[config.mk]
export PLATFORM = asap7
export DESIGN_NAME = spi_ram_arbiter_flat
export DESIGN_NICKNAME = d
export VERILOG_FILES = /design/src/rtl/spispy_pkg.sv /design/src/rtl/spi_ram_arbiter_if.sv /design/src/rtl/refresh_scheduler.sv /design/src/rtl/spi_ram_arbiter.sv /design/src/flat_wrapper.sv
export SDC_FILE = /design/constraint.sdc
export NUM_CORES = 1
export LEC_CHECK = 0
export ABC_AREA = 1
export BUFFER_PORTS_ARGS = -buffer_cell BUFx3_ASAP7_75t_R
export CAP_MARGIN = 0
export CORE_ASPECT_RATIO = 0.8
export CORE_UTILIZATION = 40
export CORNER = BC
export DETAILED_ROUTE_END_ITERATION = 7
export MAX_ROUTING_LAYER = M5
export PLACE_DENSITY = 0.71
export SYNTH_ARGS = -nofsm -noshare
export SYNTH_HDL_FRONTEND = slang
export SYNTH_SLANG_ARGS = --single-unit
[constraint.sdc]
# times in ps, capacitances in fF
create_clock -name clk -period 640 [get_ports clk]
set_input_delay 128 -clock clk [delete_from_list [all_inputs] [get_ports clk]]
set_output_delay 128 -clock clk [all_outputs]
set_load 1 [all_outputs]
[src/rtl/spispy_pkg.sv]
// Shared definitions for the SPI-flash-emulator RAM arbiter.
//   arb_state_t                : arbiter FSM states
//   OWED_W                     : width of the owed-refresh counter
//   REFRESH_INTERVAL_DEFAULT   : clk cycles between refresh debits
//   REFRESH_MAX_OWED_DEFAULT   : saturation limit of the owed counter
package spispy_pkg;

    typedef enum logic [2:0] {
        IDLE    = 3'd0,
        FLASH   = 3'd1,
        HOST_RD = 3'd2,
        HOST_WR = 3'd3,
        REFRESH = 3'd4
    } arb_state_t;

    localparam int OWED_W                   = 4;
    localparam int REFRESH_INTERVAL_DEFAULT = 780;
    localparam int REFRESH_MAX_OWED_DEFAULT = 15;

endpackage

[src/rtl/spi_ram_arbiter_if.sv]
// Bus bundle between the arbiter and its three users plus the SDRAM controller.
//   slave  : arbiter view (flash/host/controller responses in, requests out)
//   master : environment view (flash block, host port, controller)
interface spi_ram_arbiter_if #(
    parameter int ADDR_W = 32
);
    logic              flash_critical;
    logic [ADDR_W-1:0] flash_addr;
    logic              flash_read_enable;
    logic [7:0]        flash_read_data;
    logic              flash_read_valid;

    logic [ADDR_W-1:0] host_addr;
    logic [7:0]        host_wdata;
    logic              host_rd_strobe;
    logic              host_wr_strobe;
    logic              host_busy;
    logic [7:0]        host_rdata;
    logic              host_done;

    logic [ADDR_W-1:0] ram_addr;
    logic              ram_read_enable;
    logic              ram_write_enable;
    logic [7:0]        ram_write_data;
    logic [7:0]        ram_read_data;
    logic              ram_read_valid;
    logic              ram_write_done;
    logic              ram_refresh;
    logic              ram_refresh_done;
    logic              refresh_overflow;

    modport slave (
        input  flash_critical, flash_addr, flash_read_enable,
        input  host_addr, host_wdata, host_rd_strobe, host_wr_strobe,
        input  ram_read_data, ram_read_valid, ram_write_done, ram_refresh_done,
        output flash_read_data, flash_read_valid,
        output host_busy, host_rdata, host_done,
        output ram_addr, ram_read_enable, ram_write_enable, ram_write_data,
        output ram_refresh, refresh_overflow
    );

    modport master (
        output flash_critical, flash_addr, flash_read_enable,
        output host_addr, host_wdata, host_rd_strobe, host_wr_strobe,
        output ram_read_data, ram_read_valid, ram_write_done, ram_refresh_done,
        input  flash_read_data, flash_read_valid,
        input  host_busy, host_rdata, host_done,
        input  ram_addr, ram_read_enable, ram_write_enable, ram_write_data,
        input  ram_refresh, refresh_overflow
    );

endinterface

[src/rtl/refresh_scheduler.sv]
// Refresh bookkeeping: free-running interval timer, owed-refresh counter and
// sticky overflow flag.
//   clk, reset       : clock, synchronous active-high reset
//   tick_dec         : one refresh has just completed
//   owed_nonzero     : at least one refresh is owed
//   refresh_overflow : sticky, a debit was lost because the counter was full
module refresh_scheduler
    import spispy_pkg::*;
#(
    parameter int REFRESH_INTERVAL = REFRESH_INTERVAL_DEFAULT,
    parameter int REFRESH_MAX_OWED = REFRESH_MAX_OWED_DEFAULT
) (
    input  logic clk,
    input  logic reset,
    input  logic tick_dec,
    output logic owed_nonzero,
    output logic refresh_overflow
);

    localparam int CNT_W = (REFRESH_INTERVAL > 1) ? $clog2(REFRESH_INTERVAL) : 1;
    localparam logic [CNT_W-1:0]  CNT_LAST = CNT_W'(REFRESH_INTERVAL - 1);
    localparam logic [OWED_W-1:0] OWED_MAX = OWED_W'(REFRESH_MAX_OWED);

    logic [CNT_W-1:0]  interval_cnt;
    logic [OWED_W-1:0] owed;
    logic              wrap;

    assign wrap         = (interval_cnt == CNT_LAST);
    assign owed_nonzero = (owed != '0);

    always_ff @(posedge clk) begin
        if (reset) begin
            interval_cnt     <= '0;
            owed             <= '0;
            refresh_overflow <= 1'b0;
        end else begin
            interval_cnt <= wrap ? '0 : interval_cnt + 1'b1;
            // A debit and a repayment in the same cycle cancel out.
            if (wrap && !tick_dec) begin
                if (owed == OWED_MAX)
                    refresh_overflow <= 1'b1;
                else
                    owed <= owed + 1'b1;
            end else if (tick_dec && !wrap && owed_nonzero) begin
                owed <= owed - 1'b1;
            end
        end
    end

endmodule

[src/rtl/spi_ram_arbiter.sv]
// Arbitrates the single-port SDRAM controller between the SPI flash emulator
// (latency critical, read only), the host loader port and periodic refresh.
// flash_critical holds off host and refresh; owed refreshes are repaid after.
//   clk, reset : clock, synchronous active-high reset
//   bus        : flash / host / controller signals (spi_ram_arbiter_if.slave)
//
// state   | meaning
// IDLE    | no controller request; priority decision each cycle
// FLASH   | flash read in flight, ram_read_enable held until ram_read_valid
// HOST_RD | host read in flight, ram_read_enable held until ram_read_valid
// HOST_WR | host write in flight, ram_write_enable held until ram_write_done
// REFRESH | ram_refresh held until ram_refresh_done
module spi_ram_arbiter
    import spispy_pkg::*;
#(
    parameter int ADDR_W           = 32,
    parameter int REFRESH_INTERVAL = REFRESH_INTERVAL_DEFAULT,
    parameter int REFRESH_MAX_OWED = REFRESH_MAX_OWED_DEFAULT
) (
    input logic              clk,
    input logic              reset,
    spi_ram_arbiter_if.slave bus
);

    arb_state_t        state, state_next;

    logic              host_pending;
    logic              host_is_wr;
    logic [ADDR_W-1:0] host_addr_q;
    logic [7:0]        host_wdata_q;
    logic              host_complete;

    logic [ADDR_W-1:0] ram_addr_q;
    logic              ram_read_enable_q;
    logic              ram_write_enable_q;
    logic [7:0]        ram_write_data_q;
    logic              ram_refresh_q;
    logic [7:0]        host_rdata_q;
    logic              host_done_q;

    logic              tick_dec;
    logic              owed_nonzero;

    refresh_scheduler #(
        .REFRESH_INTERVAL (REFRESH_INTERVAL),
        .REFRESH_MAX_OWED (REFRESH_MAX_OWED)
    ) u_refresh_scheduler (
        .clk              (clk),
        .reset            (reset),
        .tick_dec         (tick_dec),
        .owed_nonzero     (owed_nonzero),
        .refresh_overflow (bus.refresh_overflow)
    );

    always_comb begin
        state_next    = state;
        tick_dec      = 1'b0;
        host_complete = 1'b0;
        case (state)
            IDLE: begin
                if (bus.flash_read_enable)
                    state_next = FLASH;
                else if (owed_nonzero && !bus.flash_critical)
                    state_next = REFRESH;
                else if (host_pending && !bus.flash_critical)
                    state_next = host_is_wr ? HOST_WR : HOST_RD;
            end
            FLASH: begin
                if (bus.ram_read_valid)
                    state_next = IDLE;
            end
            HOST_RD: begin
                if (bus.ram_read_valid) begin
                    state_next    = IDLE;
                    host_complete = 1'b1;
                end
            end
            HOST_WR: begin
                if (bus.ram_write_done) begin
                    state_next    = IDLE;
                    host_complete = 1'b1;
                end
            end
            REFRESH: begin
                if (bus.ram_refresh_done) begin
                    state_next = IDLE;
                    tick_dec   = 1'b1;
                end
            end
            default: state_next = IDLE;
        endcase
    end

    always_ff @(posedge clk) begin
        if (reset)
            state <= IDLE;
        else
            state <= state_next;
    end

    // Controller requests are registered from the next state, so they are
    // mutually exclusive by construction and rise on the grant edge.
    always_ff @(posedge clk) begin
        if (reset) begin
            ram_addr_q         <= '0;
            ram_read_enable_q  <= 1'b0;
            ram_write_enable_q <= 1'b0;
            ram_write_data_q   <= '0;
            ram_refresh_q      <= 1'b0;
            host_rdata_q       <= '0;
            host_done_q        <= 1'b0;
            host_pending       <= 1'b0;
            host_is_wr         <= 1'b0;
            host_addr_q        <= '0;
            host_wdata_q       <= '0;
        end else begin
            ram_read_enable_q  <= (state_next == FLASH) || (state_next == HOST_RD);
            ram_write_enable_q <= (state_next == HOST_WR);
            ram_refresh_q      <= (state_next == REFRESH);

            if (state == IDLE) begin
                if (state_next == FLASH)
                    ram_addr_q <= bus.flash_addr;
                else if (state_next == HOST_RD)
                    ram_addr_q <= host_addr_q;
                else if (state_next == HOST_WR) begin
                    ram_addr_q       <= host_addr_q;
                    ram_write_data_q <= host_wdata_q;
                end
            end

            host_done_q <= host_complete;
            if (state == HOST_RD && bus.ram_read_valid)
                host_rdata_q <= bus.ram_read_data;

            // Strobes are only looked at while no host op is outstanding.
            if (host_complete) begin
                host_pending <= 1'b0;
            end else if (!host_pending && (bus.host_wr_strobe || bus.host_rd_strobe)) begin
                host_pending <= 1'b1;
                host_is_wr   <= bus.host_wr_strobe;
                host_addr_q  <= bus.host_addr;
                host_wdata_q <= bus.host_wdata;
            end
        end
    end

    assign bus.ram_addr         = ram_addr_q;
    assign bus.ram_read_enable  = ram_read_enable_q;
    assign bus.ram_write_enable = ram_write_enable_q;
    assign bus.ram_write_data   = ram_write_data_q;
    assign bus.ram_refresh      = ram_refresh_q;
    assign bus.host_rdata       = host_rdata_q;
    assign bus.host_done        = host_done_q;
    assign bus.host_busy        = host_pending;
    assign bus.flash_read_data  = bus.ram_read_data;
    assign bus.flash_read_valid = bus.ram_read_valid && (state == FLASH);

endmodule

[src/flat_wrapper.sv]
// flat-port wrapper written by rule: the top's interface ports become plain ports
module spi_ram_arbiter_flat import spispy_pkg::*;
#(
    parameter int ADDR_W           = 32,
    parameter int REFRESH_INTERVAL = REFRESH_INTERVAL_DEFAULT,
    parameter int REFRESH_MAX_OWED = REFRESH_MAX_OWED_DEFAULT
)
  (clk, reset, bus_flash_critical, bus_flash_addr, bus_flash_read_enable, bus_host_addr, bus_host_wdata, bus_host_rd_strobe, bus_host_wr_strobe, bus_ram_read_data, bus_ram_read_valid, bus_ram_write_done, bus_ram_refresh_done, bus_flash_read_data, bus_flash_read_valid, bus_host_busy, bus_host_rdata, bus_host_done, bus_ram_addr, bus_ram_read_enable, bus_ram_write_enable, bus_ram_write_data, bus_ram_refresh, bus_refresh_overflow);
  spi_ram_arbiter_if #(.ADDR_W(ADDR_W)) bus_i ();
  input logic clk;
  input logic reset;
  input wire logic [$bits(bus_i.flash_critical)-1:0] bus_flash_critical;
  input wire logic [$bits(bus_i.flash_addr)-1:0] bus_flash_addr;
  input wire logic [$bits(bus_i.flash_read_enable)-1:0] bus_flash_read_enable;
  input wire logic [$bits(bus_i.host_addr)-1:0] bus_host_addr;
  input wire logic [$bits(bus_i.host_wdata)-1:0] bus_host_wdata;
  input wire logic [$bits(bus_i.host_rd_strobe)-1:0] bus_host_rd_strobe;
  input wire logic [$bits(bus_i.host_wr_strobe)-1:0] bus_host_wr_strobe;
  input wire logic [$bits(bus_i.ram_read_data)-1:0] bus_ram_read_data;
  input wire logic [$bits(bus_i.ram_read_valid)-1:0] bus_ram_read_valid;
  input wire logic [$bits(bus_i.ram_write_done)-1:0] bus_ram_write_done;
  input wire logic [$bits(bus_i.ram_refresh_done)-1:0] bus_ram_refresh_done;
  output wire logic [$bits(bus_i.flash_read_data)-1:0] bus_flash_read_data;
  output wire logic [$bits(bus_i.flash_read_valid)-1:0] bus_flash_read_valid;
  output wire logic [$bits(bus_i.host_busy)-1:0] bus_host_busy;
  output wire logic [$bits(bus_i.host_rdata)-1:0] bus_host_rdata;
  output wire logic [$bits(bus_i.host_done)-1:0] bus_host_done;
  output wire logic [$bits(bus_i.ram_addr)-1:0] bus_ram_addr;
  output wire logic [$bits(bus_i.ram_read_enable)-1:0] bus_ram_read_enable;
  output wire logic [$bits(bus_i.ram_write_enable)-1:0] bus_ram_write_enable;
  output wire logic [$bits(bus_i.ram_write_data)-1:0] bus_ram_write_data;
  output wire logic [$bits(bus_i.ram_refresh)-1:0] bus_ram_refresh;
  output wire logic [$bits(bus_i.refresh_overflow)-1:0] bus_refresh_overflow;
  assign bus_i.flash_critical = bus_flash_critical;
  assign bus_i.flash_addr = bus_flash_addr;
  assign bus_i.flash_read_enable = bus_flash_read_enable;
  assign bus_i.host_addr = bus_host_addr;
  assign bus_i.host_wdata = bus_host_wdata;
  assign bus_i.host_rd_strobe = bus_host_rd_strobe;
  assign bus_i.host_wr_strobe = bus_host_wr_strobe;
  assign bus_i.ram_read_data = bus_ram_read_data;
  assign bus_i.ram_read_valid = bus_ram_read_valid;
  assign bus_i.ram_write_done = bus_ram_write_done;
  assign bus_i.ram_refresh_done = bus_ram_refresh_done;
  assign bus_flash_read_data = bus_i.flash_read_data;
  assign bus_flash_read_valid = bus_i.flash_read_valid;
  assign bus_host_busy = bus_i.host_busy;
  assign bus_host_rdata = bus_i.host_rdata;
  assign bus_host_done = bus_i.host_done;
  assign bus_ram_addr = bus_i.ram_addr;
  assign bus_ram_read_enable = bus_i.ram_read_enable;
  assign bus_ram_write_enable = bus_i.ram_write_enable;
  assign bus_ram_write_data = bus_i.ram_write_data;
  assign bus_ram_refresh = bus_i.ram_refresh;
  assign bus_refresh_overflow = bus_i.refresh_overflow;
  spi_ram_arbiter #(.ADDR_W(ADDR_W), .REFRESH_INTERVAL(REFRESH_INTERVAL), .REFRESH_MAX_OWED(REFRESH_MAX_OWED)) u_core (.clk(clk), .reset(reset), .bus(bus_i));
endmodule
==> flow_summary.yaml, run 1 <==
synth:
  yosys_warnings: 1
  syn_area_um2: 82.4
  yosys.area.top_type: "DFFHQNx1"
  synth.area.top_cells: "DFFHQNx1 39%, AOI21x1 16%, OA21x2 7.9%, NOR2x1 7.3%, OAI21x1 6.5%"
  synth_cell_types: 26
  syn_avg_cell_area_um2: 0.127
  synth-seq-cells: 111
  ys_seq_area_frac: 0.393
  synth_nets: 738
  synthesis.instances: 648
  yosys.area.top_type_share: 0.393
detailed_routing:
  drt-initial-drc-count: 46
  wirelength_um: 1580
  m2Wirelength_um: 667
  viasPerCell: 6.28
  firstDrtPassIters: 2
  dr_total_vias: 5446
  m4WireLength_um: 123
  wl_per_cell_um: 1.82
  drc_errors: 0
  m3_length_um: 704
  drt.antenna.violating_nets: 0
hold_path:
  worstHoldPathType: "register to register"
  hold_depth: 1
  whs_endpoint: "u_core.host_wdata_q[0]$_SDFFE_PP0P_"
  hp-start: "u_core.host_wdata_q[0]$_SDFFE_PP0P_"
die:
  start_util: 0.406
  die_h_um: 14.8
  dieArea_um2: 268
  io_pins: 152
  row_count: 47
  core_area_um2: 203
  die_x_um: 18.0
sta:
  setup_ws_ps: 283
  setup_viol: 0
  worst_slew_pin_slew_ps: 157
  skew_ps: 3.98
  slew_headroom: 0.510
  min_period_ps: 357
  hold_slack_ps: 37.3
  rsz0062_at_grt: "no"
  slew_viol_final: 0
  setup_tns_ps: 0
  clock.fmax_mhz: 2800
  fin_crit_sh: 0.557
  hold_viol: 0
global_routing:
  grt_first_pass_wirelength_um: 2590
  grt_max_degree: 47
  track_usage: 0.0961
  gr-total-overflow: 0
  m2_usage: 0.175
  grt.busiest_layer: "M2"
  m4_usage: 0.0234
  use_m3: 0.137
  grt_pass1_vias: 5335
layout:
  nets: 858
  design_area_um2: 97.6
  layout-drive-gt1-share: 0.338
  fillers: 1058
  area_delta_synth_final_pct: 18.5
  n_antenna_cell: 0
power:
  p_switching_mw: 0.234
  netSwitchingFraction: 0.327
  peakVddDrop_mv: 2.70
  p_int_mw: 0.483
  p_clk_frac: 0.253
  pwr-share-seq: 0.447
  power_frac_comb: 0.300
  leakagePower_nw: 57.6
  power.density_nw_per_um2: 7350
cts:
  htreeDepth: 3
  clockRootBuffer: "BUFx4"
  clockBufferDepth: 2
  clkLatencyLatePin_ps: 51
  clk_pin_slew_ps: 25
  cts-resized-gates: 0
  post-cts-setup-buffers: 0
  cts_sinks: 111
  numCtsBuffers: 9
  cts_tree: "done"
  ctsHoldBuffers: 0
placed_design:
  port_buffers: 151
  postPlaceCellArea_um2: 95.0
  place.gp.congestion: 0.571
  dp_worst_setup_slack_ps: 220
  hpwl_um: 1170
critical_path:
  r2r_end: "u_core.bus.ram_addr[22]$_SDFFE_PP0P_"
  endpoint_kind: "register"
  worstPathCellList: "BUFx3, INVx1, NAND2x1, INVx1, AOI21x1, BUFx3, AOI21x1, BUFx3, INVx3, NOR2x1, AOI21x1"
  timing.rr.start: "u_core.state[2]$_SDFF_PP0_"
  startpoint_type: "input pin"
  ff2ff_setup_slack_ps: 290
  worst-path-buf-inv: 6
  critical_path_class: "input pin to register"
  worstPathRequired_ps: 681
  cpPeakStageDelay_ps: 62
  path_depth: 11
  r2r_cells: 11
  crit_family: "buffers and inverters"
  critical_path_arrival_ps: 397
  critPathMaxFanout: 37
  cp_slowest_cell: "INVx3"
outcome:
  status: "complete, no violations"
flow_run:
  maxCapViolCount: 0
synthesized netlist by cell type:
master and n:
AOI21x1 115, DFFHQNx1 111, INVx1 84, NOR2x1 69
OA21x2 64, NAND2x1 53, OAI21x1 46, BUFx2 31
AND2x2 16, AND3x1 10, BUFx3 10, NOR3x1 7
NAND3x1 6, AO21x1 5, BUFx6f 4, OR4x1 4
AND4x1 2, BUFx4 2, INVx2 2, AND2x4 1
FAx1 1, INVx3 1, OA211x2 1, OR2x2 1
OR5x1 1, XOR2x2 1
sequential cells by signal (all words and copies together) (netlist names):
register,count
u_core.bus.host_busy,1
u_core.bus.host_done,1
u_core.bus.host_rdata,8
u_core.bus.ram_addr,32
u_core.bus.ram_read_enable,1
u_core.bus.ram_write_data,8
u_core.bus.ram_write_enable,1
u_core.host_addr_q,32
u_core.host_is_wr,1
u_core.host_wdata_q,8
u_core.state,3
u_core.u_refresh_scheduler.interval_cnt,10
u_core.u_refresh_scheduler.owed,4
u_core.u_refresh_scheduler.refresh_overflow,1
how the worst max path moves through the flow:
stage | from | endpoint
after global routing | bus_flash_read_enable | u_core.bus.ram_addr[14]$_SDFFE_PP0P_
after floorplan | bus_ram_write_done | u_core.bus.ram_addr[10]$_SDFFE_PP0P_
after detailed placement | bus_ram_write_done | u_core.bus.ram_addr[22]$_SDFFE_PP0P_
after CTS | bus_flash_read_enable | u_core.bus.ram_addr[22]$_SDFFE_PP0P_
final | bus_flash_read_enable | u_core.bus.ram_addr[22]$_SDFFE_PP0P_
after global placement | bus_ram_write_done | u_core.bus.ram_addr[17]$_SDFFE_PP0P_
cell type report:
cell class	count	area, um2	share of cell area
inverters	87	3.88	0.0397
multi-input cells	403	42.3	0.433
clock inverters	4	0.656	0.00672
well taps	94	2.74	0.0281
flip-flops and latches	111	32.4	0.332
clock buffers	12	1.91	0.0196
repair buffers	156	13.8	0.141
cell families after synthesis:
| group | Yosys count | share of synthesized area |
|---|---|---|
| AND/OR/NAND/NOR | 170 | 0.194 |
| XOR/XNOR | 1 | 0.00195 |
| flip-flops | 111 | 0.393 |
| buffers and inverters | 134 | 0.0945 |
| AO/OA/AOI/OAI | 231 | 0.314 |
| adder cells (fa/ha/maj) | 1 | 0.00248 |
metrics by stage:
stage                util  power, mW  std cells
detailed placement  0.469      0.549        851
global route        0.481      0.741        867
floorplan               -      0.494        648
global placement    0.469      0.547        851
CTS                 0.481      0.723        867
finish              0.481      0.717        867
layer usage:
layer	part of all wire	vias to the layer above
M6	0	0
M4	0.078	105
M1	-	2321
M7	0	-
M3	0.45	263
M5	0.053	0
M2	0.42	2757
cells in the final DEF (no fill, tap or decap), types with 2 or more instances in the layout:
cell type and count:
NOR2x1 69, OA21x2 64, NOR3x1 7, OAI21x1 46, BUFx3 154, OR4x1 4
BUFx24 2, INVx1 83, AND3x1 10, AND2x2 16, BUFx6f 2, AND4x1 2
NAND3x1 6, AO21x1 5, INVx2 3, INVx3 2, DFFHQNx1 111, NAND2x1 52
BUFx4 9, AOI21x1 115
power groups by stage:
stage / Clock [mW] / Sequential (mW) / Combinational, mW
final: 0.181 / 0.321 / 0.215
after global routing: 0.191 / 0.323 / 0.227
after CTS: 0.184 / 0.321 / 0.218
after detailed placement: 0 / 0.331 / 0.217
after global placement: 0 / 0.331 / 0.216
after floorplan: 0 / 0.330 / 0.164
Note: power is estimated with default switching activity, not from simulation.
==> inputs of run 2 (changes only) <==
--- a/config.mk
+++ b/config.mk
@@ -5,7 +5,7 @@
 export SDC_FILE = /design/constraint.sdc
 export NUM_CORES = 1
 export LEC_CHECK = 0
-export ABC_AREA = 1
+export ABC_AREA = 0
 export BUFFER_PORTS_ARGS = -buffer_cell BUFx3_ASAP7_75t_R
 export CAP_MARGIN = 0
 export CORE_ASPECT_RATIO = 0.8
@@ -13,7 +13,7 @@
 export CORNER = BC
 export DETAILED_ROUTE_END_ITERATION = 7
 export MAX_ROUTING_LAYER = M5
-export PLACE_DENSITY = 0.71
+export PLACE_DENSITY = 0.72
 export SYNTH_ARGS = -nofsm -noshare
 export SYNTH_HDL_FRONTEND = slang
 export SYNTH_SLANG_ARGS = --single-unit
==> constraint.sdc (replaced) <==
# times in ps, capacitances in fF
create_clock -name clk -period 345 [get_ports clk]
set_input_delay 69 -clock clk [delete_from_list [all_inputs] [get_ports clk]]
set_output_delay 69 -clock clk [all_outputs]
set_load 1 [all_outputs]
==> run 2 against run 1 <==
Clock power grew 49%. Area after synthesis is 13% lower. Worst setup slack worse by 230 ps. Critical path type is now register to register. Highest routed layer unchanged.
==> flow_summary.yaml, run 2 <==
sta:
  slew_viol_final: 0
  clock.fmax_mhz: 3480
  hold_viol: 0
  slew_headroom: 0.357
  min_period_ps: 287
  rsz0062_at_grt: "no"
  fin_crit_sh: 0.833
  setup_tns_ps: 0
  skew_ps: 3.28
  worst_slew_pin_slew_ps: 206
  setup_viol: 0
global_routing:
  grt_pass1_vias: 4949
  gr-total-overflow: 0
  grt_first_pass_wirelength_um: 2350
  track_usage: 0.0997
  grt_max_degree: 83
synth:
  synthesis.instances: 522
  yosys_warnings: 1
  syn_area_um2: 71.7
  synth_nets: 612
  synth_most_common_cell: "DFFHQNx1"
  synth_common_cells: "111 x DFFHQNx1, 96 x INVx1, 59 x NAND2x1"
  yosys_most_used_dff: "DFFHQNx1"
  synth-seq-cells: 111
  synth_cell_types: 33
  synth.area.top_cells: "DFFHQNx1 45%, AOI221x1 9.1%, OA211x2 8.0%, NAND2x1 7.2%, INVx1 5.9%"
  syn_avg_cell_area_um2: 0.137
  yosys.area.top_type_share: 0.451
  yosys.area.top_type: "DFFHQNx1"
  ys_seq_area_frac: 0.451
  async_reset_ff_frac: 0
placed_design:
  place.gp.congestion: 0.606
  hpwl_um: 1080
  port_buffers: 151
layout:
  layout_commonest_cell: "BUFx3"
  layout_common_cells: "153 x BUFx3, 111 x DFFHQNx1, 96 x INVx1, 59 x NAND2x1, 49 x OA211x2"
  nets: 737
  layout-drive-gt1-share: 0.398
  area_delta_synth_final_pct: 20.1
  fillers: 838
  n_antenna_cell: 0
critical_path:
  cpPeakStageDelay_ps: 56
  worstPathCellList: "INVx1, AO21x1, AND3x1, OR3x2, BUFx6f, NAND2x1, OA211x2"
  endpoint_kind: "register"
  critical_path_class: "register to register"
  startpoint_type: "register"
  r2r_cells: 7
  crit_start: "u_core.state[0]$_SDFF_PP0_"
  cp_slowest_cell: "DFFHQNx1"
  timing.rr.start: "u_core.state[0]$_SDFF_PP0_"
  critPathMaxFanout: 82
  worstPathRequired_ps: 385
  critical_path_arrival_ps: 327
  path_depth: 7
  worst-path-buf-inv: 2
  crit_family: "simple AND/OR/NAND/NOR gates"
detailed_routing:
  drt-initial-drc-count: 58
  drt.antenna.violating_nets: 0
  m3_length_um: 638
  wl_per_cell_um: 2.01
  viasPerCell: 6.62
  m2Wirelength_um: 609
  drc_errors: 0
  wirelength_um: 1480
  dr_total_vias: 4894
  firstDrtPassIters: 3
  m4WireLength_um: 169
flow_run:
  maxCapViolCount: 0
cts:
  numCtsBuffers: 9
  post-cts-setup-buffers: 0
  ctsHoldBuffers: 0
  clk_pin_slew_ps: 23
  cts_tree: "done"
  clockRootBuffer: "BUFx4"
  cts-resized-gates: 0
  clkLatencyLatePin_ps: 49
  htreeDepth: 3
  clockBufferDepth: 2
  cts_sinks: 111
power:
  power_mw: 1.12
  netSwitchingFraction: 0.278
  p_clk_frac: 0.241
  leakagePower_nw: 50.1
  p_switching_mw: 0.311
  p_int_mw: 0.809
  power_frac_comb: 0.230
  peakVddDrop_mv: 4.06
  power.density_nw_per_um2: 13000
  pwr-share-seq: 0.529
die:
  die_h_um: 14.0
  die_x_um: 17.0
  io_pins: 152
  start_util: 0.405
  core_area_um2: 177
  row_count: 44
  dieArea_um2: 237
hold_path:
  worstHoldPathType: "input pin to register"
  hp-start: "bus_flash_addr[8]"
  hold_depth: 3
outcome:
  status: "complete, no violations"
==> run 2: per-stage QoR <==
step           cell area (um2)  setup slack [ps]  std cells  hold WS (ps)   util
2_1_floorplan             71.7               118        522          40.4      -
3_3_place_gp              84.5              85.2        724          41.3  0.477
3_5_place_dp              84.5              81.2        724          41.5  0.477
4_1_cts                   86.2               103        739          29.2  0.487
5_1_grt                   86.2              64.1        739          28.6  0.487
6_report                  86.2              57.6        739          31.1  0.487
==> run 2: worst paths after layout <==
path                                                             endpoint  slack (ps)
worst max register to register        u_core.host_addr_q[27]$_SDFFE_PP0P_          58
worst min register to register  u_core.bus.ram_write_data[3]$_SDFFE_PP0P_          39
worst min-delay path                  u_core.bus.ram_addr[8]$_SDFFE_PP0P_          31
worst max-delay path                  u_core.host_addr_q[27]$_SDFFE_PP0P_          58
==> run 2: final cells by class <==
cell class / count / area (um2) / share of cell area
multi-input combinational: 273 / 31.6 / 0.367
inverter: 97 / 4.26 / 0.0494
tap: 88 / 2.57 / 0.0298
clock inverter: 2 / 0.146 / 0.00169
sequential: 111 / 32.4 / 0.376
timing repair buffer: 155 / 13.7 / 0.159
clock buffer: 13 / 1.57 / 0.0183
==> run 2: power by group through the flow <==
| stage | Clock (mW) | Sequential, mW | Combinational [mW] |
|---|---|---|---|
| floorplan | 0 | 0.606 | 0.181 |
| global route | 0.286 | 0.596 | 0.271 |
| CTS | 0.274 | 0.593 | 0.258 |
| finish | 0.270 | 0.592 | 0.258 |
| global placement | 0 | 0.611 | 0.254 |
| detailed placement | 0 | 0.611 | 0.256 |
==> run 2: routing by layer <==
layer / up-vias / GRT usage / part of all wire
M2: 2565 / 0.177 / 0.41
M4: 82 / 0.0410 / 0.11
M7: - / - / 0
M6: 0 / - / 0
M1: 1991 / - / -
M5: 0 / 0.0213 / 0.044
M3: 256 / 0.138 / 0.43
==> run 2: logic make-up (layout without fill, tap and decap cells) <==
group                    after synthesis  count (layout)  share of synthesized area
XOR/XNOR                               5               5                     0.0114
flip-flops                           111             111                      0.451
adder cells (fa/ha/maj)                1               1                    0.00284
AND/OR/NAND/NOR                      128             128                      0.168
buffers and inverters                138             267                      0.109
AO/OA/AOI/OAI                        139             139                      0.258
==> run 2: worst min-delay path: cells and delay by family <==
kind                   cells  cell delay [ps]
AO/OA/AOI/OAI              1               10
buffers and inverters      2               15
